==> src/rtl/mms_ptw.sv <==
// mms_ptw: Sv32 two-level page-table walker feeding TLB refills or page faults
module mms_ptw #(
  parameter int PADDR_WD = 34,
  parameter int VADDR_WD = 32,
  parameter int PPN_WD   = 22,
  parameter int ASID_WD  = 9
) (
  input  logic                clk,
  input  logic                rst,
  input  logic                miss_valid,
  output logic                miss_ready,
  input  logic [VADDR_WD-1:0] miss_vaddr,
  input  logic [ASID_WD-1:0]  miss_asid,
  input  logic [PPN_WD-1:0]   satp_ppn,
  input  logic                flush,
  output logic                mem_req_valid,
  input  logic                mem_req_ready,
  output logic [PADDR_WD-1:0] mem_req_addr,
  input  logic                mem_rsp_valid,
  input  logic [31:0]         mem_rsp_data,
  output logic                refill_valid,
  output logic [19:0]         refill_vpn,
  output logic [PPN_WD-1:0]   refill_ppn,
  output logic [7:0]          refill_flags,
  output logic                refill_level,
  output logic [ASID_WD-1:0]  refill_asid,
  output logic                fault_valid,
  output logic [VADDR_WD-1:0] fault_vaddr
);
  typedef enum logic [2:0] {IDLE, L1_REQ, L1_WAIT, L0_REQ, L0_WAIT, DONE, FAULT, DRAIN} state_t;
  state_t state_q, state_d;
  logic [VADDR_WD-1:0] vaddr_q, vaddr_d;
  logic [ASID_WD-1:0] asid_q, asid_d;
  logic [PADDR_WD-1:0] addr_q, addr_d;
  logic [PPN_WD-1:0] ppn_q, ppn_d;
  logic [7:0] flags_q, flags_d;
  logic level_q, level_d;
  logic miss_ready_q, miss_ready_d;
  logic req_valid_q, req_valid_d;
  logic refill_q, refill_d;
  logic fault_q, fault_d;
  logic pte_bad, pte_leaf, pte_a, rsw_unused;
  assign pte_bad = !mem_rsp_data[0] || (!mem_rsp_data[1] && mem_rsp_data[2]);
  assign pte_leaf = mem_rsp_data[1] | mem_rsp_data[3];
  assign pte_a = mem_rsp_data[6];
  assign rsw_unused = ^mem_rsp_data[9:8];
  always_comb begin
    state_d = state_q;
    vaddr_d = vaddr_q;
    asid_d = asid_q;
    addr_d = addr_q;
    ppn_d = ppn_q;
    flags_d = flags_q;
    level_d = level_q;
    case (state_q)
      IDLE:
        if (miss_valid) begin
          state_d = L1_REQ;
          vaddr_d = miss_vaddr;
          asid_d = miss_asid;
          addr_d = PADDR_WD'({satp_ppn, 12'b0}) + PADDR_WD'({miss_vaddr[31:22], 2'b0});
        end
      L1_REQ, L0_REQ:
        if (flush) state_d = mem_req_ready ? DRAIN : IDLE;
        else if (mem_req_ready) state_d = state_q == L1_REQ ? L1_WAIT : L0_WAIT;
      L1_WAIT:
        if (mem_rsp_valid) begin
          ppn_d = mem_rsp_data[31:10];
          flags_d = mem_rsp_data[7:0];
          level_d = 1'b1;
          addr_d = PADDR_WD'({mem_rsp_data[31:10], 12'b0}) + PADDR_WD'({vaddr_q[21:12], 2'b0});
          state_d = flush ? IDLE : pte_bad ? FAULT : !pte_leaf ? L0_REQ :
                    (mem_rsp_data[19:10] != 10'd0 || !pte_a) ? FAULT : DONE;
        end else if (flush) state_d = DRAIN;
      L0_WAIT:
        if (mem_rsp_valid) begin
          ppn_d = mem_rsp_data[31:10];
          flags_d = mem_rsp_data[7:0];
          level_d = 1'b0;
          state_d = flush ? IDLE : (pte_bad || !pte_leaf || !pte_a) ? FAULT : DONE;
        end else if (flush) state_d = DRAIN;
      DONE, FAULT: state_d = IDLE;
      DRAIN: if (mem_rsp_valid) state_d = IDLE;
    endcase
    miss_ready_d = state_d == IDLE;
    req_valid_d = state_d == L1_REQ || state_d == L0_REQ;
    refill_d = state_d == DONE;
    fault_d = state_d == FAULT;
  end
  always_ff @(posedge clk) begin
    if (rst) begin
      state_q <= IDLE;
      vaddr_q <= '0;
      asid_q <= '0;
      addr_q <= '0;
      ppn_q <= '0;
      flags_q <= '0;
      level_q <= 1'b0;
      miss_ready_q <= 1'b1;
      req_valid_q <= 1'b0;
      refill_q <= 1'b0;
      fault_q <= 1'b0;
    end else begin
      state_q <= state_d;
      vaddr_q <= vaddr_d;
      asid_q <= asid_d;
      addr_q <= addr_d;
      ppn_q <= ppn_d;
      flags_q <= flags_d;
      level_q <= level_d;
      miss_ready_q <= miss_ready_d;
      req_valid_q <= req_valid_d;
      refill_q <= refill_d;
      fault_q <= fault_d;
    end
  end
  assign miss_ready = miss_ready_q;
  assign mem_req_valid = req_valid_q;
  assign mem_req_addr = addr_q;
  assign refill_valid = refill_q;
  assign refill_vpn = vaddr_q[31:12];
  assign refill_ppn = ppn_q;
  assign refill_flags = flags_q;
  assign refill_level = level_q;
  assign refill_asid = asid_q;
  assign fault_valid = fault_q;
  assign fault_vaddr = vaddr_q;
endmodule

==> config.mk <==
export PLATFORM = ihp-sg13g2
export DESIGN_NAME = mms_ptw
export DESIGN_NICKNAME = d
export VERILOG_FILES = /design/src/rtl/mms_ptw.sv
export SDC_FILE = /design/constraint.sdc
export NUM_CORES = 1
export LEC_CHECK = 0
export BUFFER_PORTS_ARGS = -buffer_cell sg13g2_buf_2
export CAP_MARGIN = 20
export CORE_ASPECT_RATIO = 0.8
export CORE_UTILIZATION = 46
export CTS_CLUSTER_DIAMETER = 50
export DETAILED_ROUTE_END_ITERATION = 10
export PLACE_DENSITY = 0.79
export SLEW_MARGIN = 30
export SYNTH_ARGS = -nofsm -noshare
export SYNTH_HDL_FRONTEND = slang
export SYNTH_SLANG_ARGS = --single-unit
==> constraint.sdc <==
create_clock -name clk -period 1.2 [get_ports clk]
set_input_delay 0.06 -clock clk [delete_from_list [all_inputs] [get_ports clk]]
set_output_delay 0.06 -clock clk [all_outputs]
set_load 0.02 [all_outputs]
==> flow_summary.toml, run 1 <==
[run_status]
status = "complete, but fails checks"
violations = "max-fanout violations"

[clocking]
clk_latency_ns = 0.30
cts_max_path_buffers = 2
path_clk_slew_ns = 0.03
cts_tree = "built"
cts_buffers = 17
cts_root_buf = "buf_8"
numClockSinks = 111
cts_htree_levels = 4

[sta]
max_slew.worst_pin.slew_ns = 0.183
fmax_mhz = 839
final_max_slew_viol_count = 0
hold_viol = 0
post-route-min-period_ns = 1.19
setup_viol = 0
skew_ns = 0.00535
setup_slack_ns = 0.00775
fin_crit_sh = 0.994
rsz0062_at_grt = "yes"
slew_headroom = 0.927
drv_fanout = 1

[floorplanning]
fp.dieArea_mm2 = 0.0331
die_w_um = 199
start_util = 0.471
die_h_um = 166
core_area_mm2 = 0.0210
ios = 231
rows = 34
n_tap_cell = 0

[synth]
synth_mux_area_frac = 0.0183
synth.largest_area_cell = "dfrbpq_1"
seq_area_frac_synth = 0.549
ys_ff_latch = 111
netlist_area_mm2 = 0.00990
synth_cell_type_count = 33
yosys_warnings = 1
netlist_instances = 621
synth_area_per_cell_um2 = 15.9
synth_top_cells_by_area = "dfrbpq_1, nand2_1, a21oi_1, nor2_1, buf_1"
synth_top_area_share = 0.549
synth_comb_area_leader = "simple AND/OR/NAND/NOR gates"
synth_xor_area_frac = 0.00440
synth-compound-area-share = 0.128
synthSimpleGateAreaFrac = 0.220

[worst_setup_path]
required_ns = 1.38
crit_path_start_kind = "primary input"
reg2reg_depth = 8
reg2reg_to = "miss_ready"
r2r_start = "state_q[2]"
rrSetupSlack_ns = 0.04
end_kind = "register"
path_class = "primary input to register"
path_max_fanout = 4
worstPathArrival_ns = 1.37

[worst_hold_path]
hold_end = "mem_req_addr[28]"
hold_class = "primary input to register"
hold_depth = 5
hp-start = "satp_ppn[16]"

[routing]
via_count = 5573
drt_pass1_iterations = 4
wl_metal3_mm = 10.8
drtIter0Drc = 228
wl_metal2_mm = 15.6
drt.antenna.violating_nets = 0
viasPerCell = 5.19
wire_per_inst_um = 25.3
drcViolationCount = 0
finalWirelength_mm = 27.1
dr_wl_metal4_um = 722

[power]
power.leakage_nw = 495
seqPwrFrac = 0.509
power_density_mw_per_mm2 = 780
max-vdd-ir-drop_mv = 27.3
p_comb_frac = 0.230
swShare = 0.237
intPower_mw = 8.84
p_clk_frac = 0.261
p_sw_mw = 2.75

[grt]
grt_start_max_net_pins = 17
grt_pass1_wl_mm = 40.3
gr-usage-all-layers = 0.107
grt_overflow = 0
grt_pass1_vias = 5622
antenna_found_initial = 0

[flow_run]
max-cap-violations = 0

[finish]
instances_no_fill = 1074
antennaDiodeCount = 0
post-route-util = 0.706
fin_nets = 1176
drive_gt1_frac = 0.275
area_growth_pct = 49.9

[placed_design]
dp.cells = 969
pre_cts_ws_ns = -0.0515
routabilityCongestion = 0.558
dp_hpwl_mm = 20.3
io_buffers = 226
==> power by group through the flow <==
stage	Combinational (mW)	Clock (mW)	Sequential, mW
floorplan	1.25	0	6.15
global placement	2.30	0	5.92
detailed placement	2.34	0	5.94
CTS	2.51	3.07	5.89
global route	2.90	3.20	5.93
finish	2.66	3.03	5.89
==> placed cells by master (no fill, tap or decap), types with 3 or more instances in the layout <==
master	netlist	final
buf_2	12	249
nand2_1	190	190
a21oi_1	117	115
tiehi	1	111
dfrbpq_1	111	108
dlygate4sd3_1	0	71
buf_1	43	63
nor2_1	49	49
buf_16	1	16
nor3_1	15	14
mux2_1	10	10
inv_1	8	9
o21ai_1	8	8
buf_8	8	7
nor2b_1	6	6
buf_4	6	5
a21oi_2	2	4
and2_1	5	4
a221oi_1	4	4
a22oi_1	4	4
nand2b_1	3	3
dfrbpq_2	0	3
==> sequential cells by signal (all words and copies together) (netlist names), 3 cells and up <==
signal and count:
mem_req_addr 32, state_q 3, refill_ppn 22, refill_asid 9
refill_flags 8, fault_vaddr 32
==> cell usage after synthesis <==
master and count:
nand3_1 1, nor2b_1 6, and4_1 1, buf_4 6
mux2_1 10, a21oi_1 117, dfrbpq_1 111, nand2_2 1
or2_1 2, nand2b_1 3, nand2_1 190, a22oi_1 4
nor2_2 2, o21ai_1 8, buf_2 12, and2_1 5
nor2_1 49, tiehi 1, nor3_1 15, nor2b_2 1
buf_16 1, or4_2 2, buf_1 43, nand2b_2 1
nor4_1 2, xnor2_1 2, tielo 1, buf_8 8
a221oi_1 4, xor2_1 1, inv_1 8, a21oi_2 2
nor4_2 1
==> how the worst max path moves through the flow <==
stage / startpoint / to / slack (ns)
after floorplan: state_q[2] / miss_ready / 0.11
after global placement: state_q[2] / refill_ppn[12] / 0.0008
after detailed placement: state_q[2] / mem_req_addr[13] / -0.05
after CTS: state_q[1] / refill_ppn[4] / 0.001
after global routing: mem_rsp_data[11] / mem_req_valid / -0.03
final: mem_rsp_data[11] / mem_req_valid / 0.008
==> worst max-delay path, cell delays in order <==
cell and delay (ns):
dlygate4sd3_1 0.38, buf_2 0.10, nor4_1 0.14, nand3_1 0.12, buf_2 0.12, nor4_2 0.13, or4_2 0.15, and2_1 0.10
nor2b_1 0.09
==> layer usage <==
layer	up-vias	share of wire	global-route usage
Metal1	2891	-	-
Metal2	2538	0.57	0.285
Metal3	144	0.40	0.154
Metal4	0	0.027	0
Metal5	-	0	0
==> stage by stage <==
step | TNS (ns) | power [mW] | hold slack, ns | area (µm²)
3_5_place_dp | -0.602 | 8.28 | 0.229 | 12700
3_3_place_gp | 0 | 8.21 | 0.231 | 12700
6_report | 0 | 11.6 | 0.0164 | 14800
2_1_floorplan | 0 | 7.40 | 0.166 | 10700
5_1_grt | -0.0789 | 12.0 | 0.00606 | 14800
4_1_cts | 0 | 11.5 | 0.00129 | 14600
==> area by class of cell <==
| cell class | count | area (µm²) |
|---|---|---|
| fill | 1028 | 6190 |
| inverter | 8 | 43.5 |
| clock buffer | 17 | 749 |
| tie | 113 | 820 |
| sequential | 111 | 5440 |
| timing repair buffer | 394 | 4090 |
| clock inverter | 1 | 5.44 |
| multi-input combinational | 430 | 3700 |
==> cells by family after synthesis <==
| group | count (synthesis) |
|---|---|
| muxes | 10 |
| AOI/OAI and AO/OA | 135 |
| DFF | 111 |
| other | 2 |
| buffers and inverters | 78 |
| xor gates and xnor gates | 3 |
| and+or+nand+nor | 282 |
==> timing repair <==
item                                   4_1_cts  5_1_grt
hold buffers                                71        0
resized for setup                            9       19
setup endpoints to repair                   44      108
pin swaps                                    1        7
endpoints found under the hold margin       71        0
setup buffers                                1       15
cloned                                       0        0
(Power assumes the default switching activity.)
==> run 2: changes to the inputs <==
--- a/config.mk
+++ b/config.mk
@@ -9,6 +9,7 @@
 export CAP_MARGIN = 20
 export CORE_ASPECT_RATIO = 0.8
 export CORE_UTILIZATION = 46
+export CTS_BUF_LIST = sg13g2_buf_16
 export CTS_CLUSTER_DIAMETER = 50
 export DETAILED_ROUTE_END_ITERATION = 10
 export PLACE_DENSITY = 0.79
==> flow_summary.toml, run 2 (same netlist as run 1, synthesis figures left out) <==
[power]
p_sw_mw = 2.68
p_clk_frac = 0.268
max-vdd-ir-drop_mv = 24.5
seqPwrFrac = 0.514
total_power_mw = 11.5
p_comb_frac = 0.218
power_density_mw_per_mm2 = 824
power.leakage_nw = 530
swShare = 0.233
intPower_mw = 8.80

[floorplanning]
die_h_um = 166
fp.dieArea_mm2 = 0.0331
die_w_um = 199
n_tap_cell = 0
core_area_mm2 = 0.0210
rows = 34
start_util = 0.471
ios = 231

[routing]
finalWirelength_mm = 24.8
drt_pass1_iterations = 4
wire_per_inst_um = 24.5
via_count = 5181
drtIter0Drc = 208
drt.antenna.violating_nets = 0
drcViolationCount = 0
viasPerCell = 5.11

[clocking]
numClockSinks = 111
cts_root_buf = "buf_16"
cts_buffers = 17
clk_latency_ns = 0.22
path_clk_slew_ns = 0.03
cts_htree_levels = 4
cts_tree = "built"
cts_max_path_buffers = 2

[sta]
slew_headroom = 0.904
final_max_slew_viol_count = 0
fmax_mhz = 880
rsz0062_at_grt = "yes"
hold_viol = 0
post-route-min-period_ns = 1.14
fin_hold_ws_ns = 0.0155
skew_ns = 0.00579
tns_ns = 0
setup_viol = 0
max_slew.worst_pin.slew_ns = 0.241
drv_fanout = 1
fin_crit_sh = 0.946

[grt]
grt_pass1_vias = 5363
grt_overflow = 0
grt_pass1_wl_mm = 37.2
gr-usage-all-layers = 0.0975
antenna_found_initial = 0
grt_start_max_net_pins = 17

[finish]
drive_gt1_frac = 0.290
antennaDiodeCount = 0
post-route-util = 0.661
layout_commonest_cell = "buf_2"
area_growth_pct = 40.5
mostFrequentLayoutCells = "buf_2, nand2_1, a21oi_1"
fin_nets = 1116

[worst_setup_path]
r2r_start = "state_q[2]"
critPathMaxStageDelay_ns = 0.22
cp_slowest_cell = "dfrbpq_2"
end_kind = "register"
path_max_fanout = 7
reg2reg_depth = 8
critPathLaunch = "state_q[2]"
crit_path_frequent_cell = "buf_1"
crit_path_start_kind = "register"
path_class = "register to register"
worstPathArrival_ns = 1.24
required_ns = 1.30
path_cells = "buf_1 -> nor2b_1 -> a21oi_1 -> o21ai_1 -> buf_1 -> buf_1 -> nor3_1 -> or2_1"

[worst_hold_path]
hp-start = "miss_vaddr[11]"
hold_class = "primary input to register"
hold_depth = 3

[placed_design]
io_buffers = 226
routabilityCongestion = 0.558
dp_hpwl_mm = 20.3

[flow_run]
max-cap-violations = 0

[run_status]
violations = "max-fanout violations"
status = "complete, but fails checks"
## run 2: cell count changes in the layout (fill, tap and decap cells not counted), sizes merged
cell / previous run / this run
buf: 340 / 336
dlygate4sd3: 71 / 15
## run 2: per-stage QoR
stage / cells / worst slack (ns) / area [µm²]
after global routing: 1014 / -0.00823 / 13900
after detailed placement: 969 / -0.0515 / 12700
after global placement: 969 / 0.000779 / 12700
final: 1014 / 0.0642 / 13900
after CTS: 1002 / 0.00109 / 13700
after floorplan: 732 / 0.106 / 10700
## run 2: layer usage
layer | wire length, µm | vias up | part of all wire | global-route usage
Metal5 | 0 | - | 0 | 0
Metal4 | 534 | 0 | 0.022 | 0
Metal3 | 10600 | 102 | 0.43 | 0.152
Metal2 | 13700 | 2310 | 0.55 | 0.247
Metal1 | - | 2769 | - | -
## run 2: layout make-up
cell class              count  area (µm²)
repair buffers            334        3160
clock inverters             1        5.44
clock buffers              17         771
flip-flops and latches    111        5440
fillers                  1109        7120
inverters                   8        43.5
multi-input cells         430        3670
tie cells                 113         820
## run 2: worst max-delay path, delay by kind of cell (launching register included)
family | cells | cell delay, ns
AOI/OAI and AO/OA | 2 | 0.28
buffers and inverters | 3 | 0.24
DFF | 1 | 0.22
and+or+nand+nor | 3 | 0.27
## run 2: repair_timing
action / 4_1_cts / 5_1_grt
resized for setup: 8 / 24
setup buffers: 1 / 11
pin swaps: 1 / 8
setup endpoints to repair: 40 / 108
hold endpoints to repair: 14 / 1
hold buffers: 14 / 1
## run 2: worst paths after layout
path              slack, ns         endpoint
setup / recovery       0.06       miss_ready
hold / removal         0.02  fault_vaddr[11]
setup reg to reg       0.06       miss_ready
hold reg to reg        0.29   refill_asid[2]
## run 2: power by group through the flow
stage	Clock (mW)	Combinational (mW)	Sequential, mW
after global routing	3.22	2.75	5.94
after CTS	3.11	2.40	5.89
after global placement	0	2.30	5.92
after detailed placement	0	2.34	5.94
final	3.07	2.51	5.89
after floorplan	0	1.25	6.15
==> run 3: changes to the inputs <==
--- a/config.mk
+++ b/config.mk
@@ -7,13 +7,17 @@
 export LEC_CHECK = 0
 export BUFFER_PORTS_ARGS = -buffer_cell sg13g2_buf_2
 export CAP_MARGIN = 20
+export CELL_PAD_IN_SITES_DETAIL_PLACEMENT = 0
+export CELL_PAD_IN_SITES_GLOBAL_PLACEMENT = 1
 export CORE_ASPECT_RATIO = 0.8
-export CORE_UTILIZATION = 46
+export CORE_UTILIZATION = 35
 export CTS_BUF_LIST = sg13g2_buf_16
 export CTS_CLUSTER_DIAMETER = 50
 export DETAILED_ROUTE_END_ITERATION = 10
-export PLACE_DENSITY = 0.79
+export PLACE_DENSITY_LB_ADDON = 0.1
+export RECOVER_POWER = 100
 export SLEW_MARGIN = 30
 export SYNTH_ARGS = -nofsm -noshare
 export SYNTH_HDL_FRONTEND = slang
 export SYNTH_SLANG_ARGS = --single-unit
+export TNS_END_PERCENT = 1
==> flow_summary.toml, run 3 (same netlist as run 1, synthesis figures left out) <==
[run_status]
status = "complete, but fails checks"
violations = "max-fanout violations"

[sta]
slew_headroom = 0.921
rsz0062_at_grt = "yes"
post-route-min-period_ns = 1.16
setup_viol = 0
drv_fanout = 1
max_slew.worst_pin.slew_ns = 0.197
fmax_mhz = 863
final_max_slew_viol_count = 0
fin_crit_sh = 0.966
skew_ns = 0.00577
hold_viol = 0

[clocking]
cts_buffers = 17
cts_root_buf = "buf_16"
cts_max_path_buffers = 2
path_clk_slew_ns = 0.03
cts_htree_levels = 4
cts_tree = "built"
numClockSinks = 111
clk_latency_ns = 0.22

[routing]
drt.antenna.violating_nets = 0
drcViolationCount = 0
via_count = 5070
drt_pass1_iterations = 4
viasPerCell = 5.08
finalWirelength_mm = 25.3
drtIter0Drc = 184
wire_per_inst_um = 25.4

[flow_run]
max-cap-violations = 0

[power]
intPower_mw = 8.62
total_power_mw = 11.3
power.leakage_nw = 932
p_sw_mw = 2.69
swShare = 0.238
seqPwrFrac = 0.522
max-vdd-ir-drop_mv = 12.4
power_density_mw_per_mm2 = 836
p_comb_frac = 0.203
p_clk_frac = 0.276

[worst_setup_path]
path_max_fanout = 7
path_class = "register to register"
required_ns = 1.30
cp_top_family = "compound AO/OA/AOI/OAI gates"
rrSetupSlack_ns = 0.04
cp_slowest_cell = "dfrbpq_2"
crit_path_frequent_cell = "a221oi_1"
cp_num_buf_inv = 1
worstPathArrival_ns = 1.26
critPathMaxStageDelay_ns = 0.23
reg2reg_to = "refill_valid"
reg2reg_depth = 6
path_cells = "buf_4 -> xnor2_1 -> a221oi_1 -> o21ai_1 -> a221oi_1 -> and4_1"
crit_path_start_kind = "register"
r2r_start = "state_q[2]"
end_kind = "register"

[floorplanning]
rows = 39
core_area_mm2 = 0.0277
fp.dieArea_mm2 = 0.0414
ios = 231
start_util = 0.358
die_w_um = 223
n_tap_cell = 0
die_h_um = 185

[worst_hold_path]
hold_end = "fault_vaddr[17]"
hp-start = "miss_vaddr[17]"
hold_class = "primary input to register"
hold_depth = 3

[grt]
grt_pass1_wl_mm = 38.1
antenna_found_initial = 0
gr-usage-all-layers = 0.0814
grt_start_max_net_pins = 17
grt_pass1_vias = 5435
grt_overflow = 0

[placed_design]
dp_hpwl_mm = 21.1
io_buffers = 226
dp.cells = 963
routabilityCongestion = 0.550

[finish]
nFillCells = 1749
mostFrequentLayoutCells = "nand2_1, buf_1, a21oi_1"
regArea_mm2 = 0.00544
multi_input_area_mm2 = 0.00367
fin_nets = 1100
layout_commonest_cell = "nand2_1"
instances_no_fill = 998
drive_gt1_frac = 0.155
antennaDiodeCount = 0
area_growth_pct = 36.6
==> run 3: changes by cell type in the layout (fill, tap and decap cells not counted), moves of 2 or more <==
cell | previous run | this run
and2_1 | 3 | 5
and2_2 | 2 | 0
buf_1 | 58 | 179
buf_2 | 250 | 113
buf_4 | 4 | 6
buf_8 | 7 | 5
==> run 3: layout make-up <==
cell class,count,share of cell area
Sequential cell,111,0.402
Tie cell,113,0.0606
Clock inverter,1,0.000402
Multi-Input combinational cell,430,0.271
Inverter,8,0.00322
Clock buffer,17,0.0570
Timing Repair Buffer,318,0.205
==> run 3: power by group through the flow <==
stage               clock, mW  sequential, mW  combinational (mW)
floorplan                   0            6.15                1.25
global placement            0            5.94                2.37
detailed placement          0            5.95                2.38
CTS                      3.18            5.92                2.42
global route             3.32            5.95                2.56
finish                   3.12            5.90                2.29
==> run 3: worst min-delay path, delay by kind of cell <==
kind | cells | cell delay (ns)
buf+inv | 1 | 0.06
compound gates | 1 | 0.05
simple gates | 1 | 0.03
==> run 3: what timing repair did <==
item,in CTS,in global routing
setup endpoints to repair,19,80
pin swaps,1,3
gates resized for setup,4,3
hold endpoints to repair,15,0
hold buffers,15,0
setup buffers,0,2
==> run 3: routing by layer <==
layer | global-route usage | vias up | wire length, µm
Metal1 | - | 2742 | -
Metal2 | 0.203 | 2291 | 14100
Metal3 | 0.130 | 37 | 11000
Metal4 | 0 | 0 | 208
Metal5 | 0 | - | 0
==> run 3: per-stage QoR <==
| stage | TNS (ns) | hold WS [ns] | instance area (µm²) | utilization | worst slack (ns) |
|---|---|---|---|---|---|
| 2_1_floorplan | 0 | 0.166 | 10700 | - | 0.106 |
| 3_3_place_gp | -0.0292 | 0.229 | 12700 | 0.459 | -0.0260 |
| 3_5_place_dp | -0.0980 | 0.235 | 12700 | 0.459 | -0.0358 |
| 4_1_cts | 0 | 0.000785 | 13700 | 0.496 | 0.00574 |
| 5_1_grt | -0.702 | 0.000320 | 13500 | 0.489 | -0.0542 |
| 6_report | 0 | 0.0194 | 13500 | 0.489 | 0.0406 |
==> run 3: how the worst max path moves through the flow <==
stage / startpoint / endpoint / slack [ns] / cells after the start
finish: state_q[2] / refill_valid / 0.04 / 6
global route: state_q[2] / state_q[1] / -0.05 / 7
CTS: state_q[2] / fault_vaddr[26] / 0.006 / 7
detailed placement: mem_rsp_data[15] / mem_req_valid / -0.04 / 7
global placement: mem_rsp_data[15] / mem_req_valid / -0.03 / 7
floorplan: state_q[2] / miss_ready / 0.11 / 7
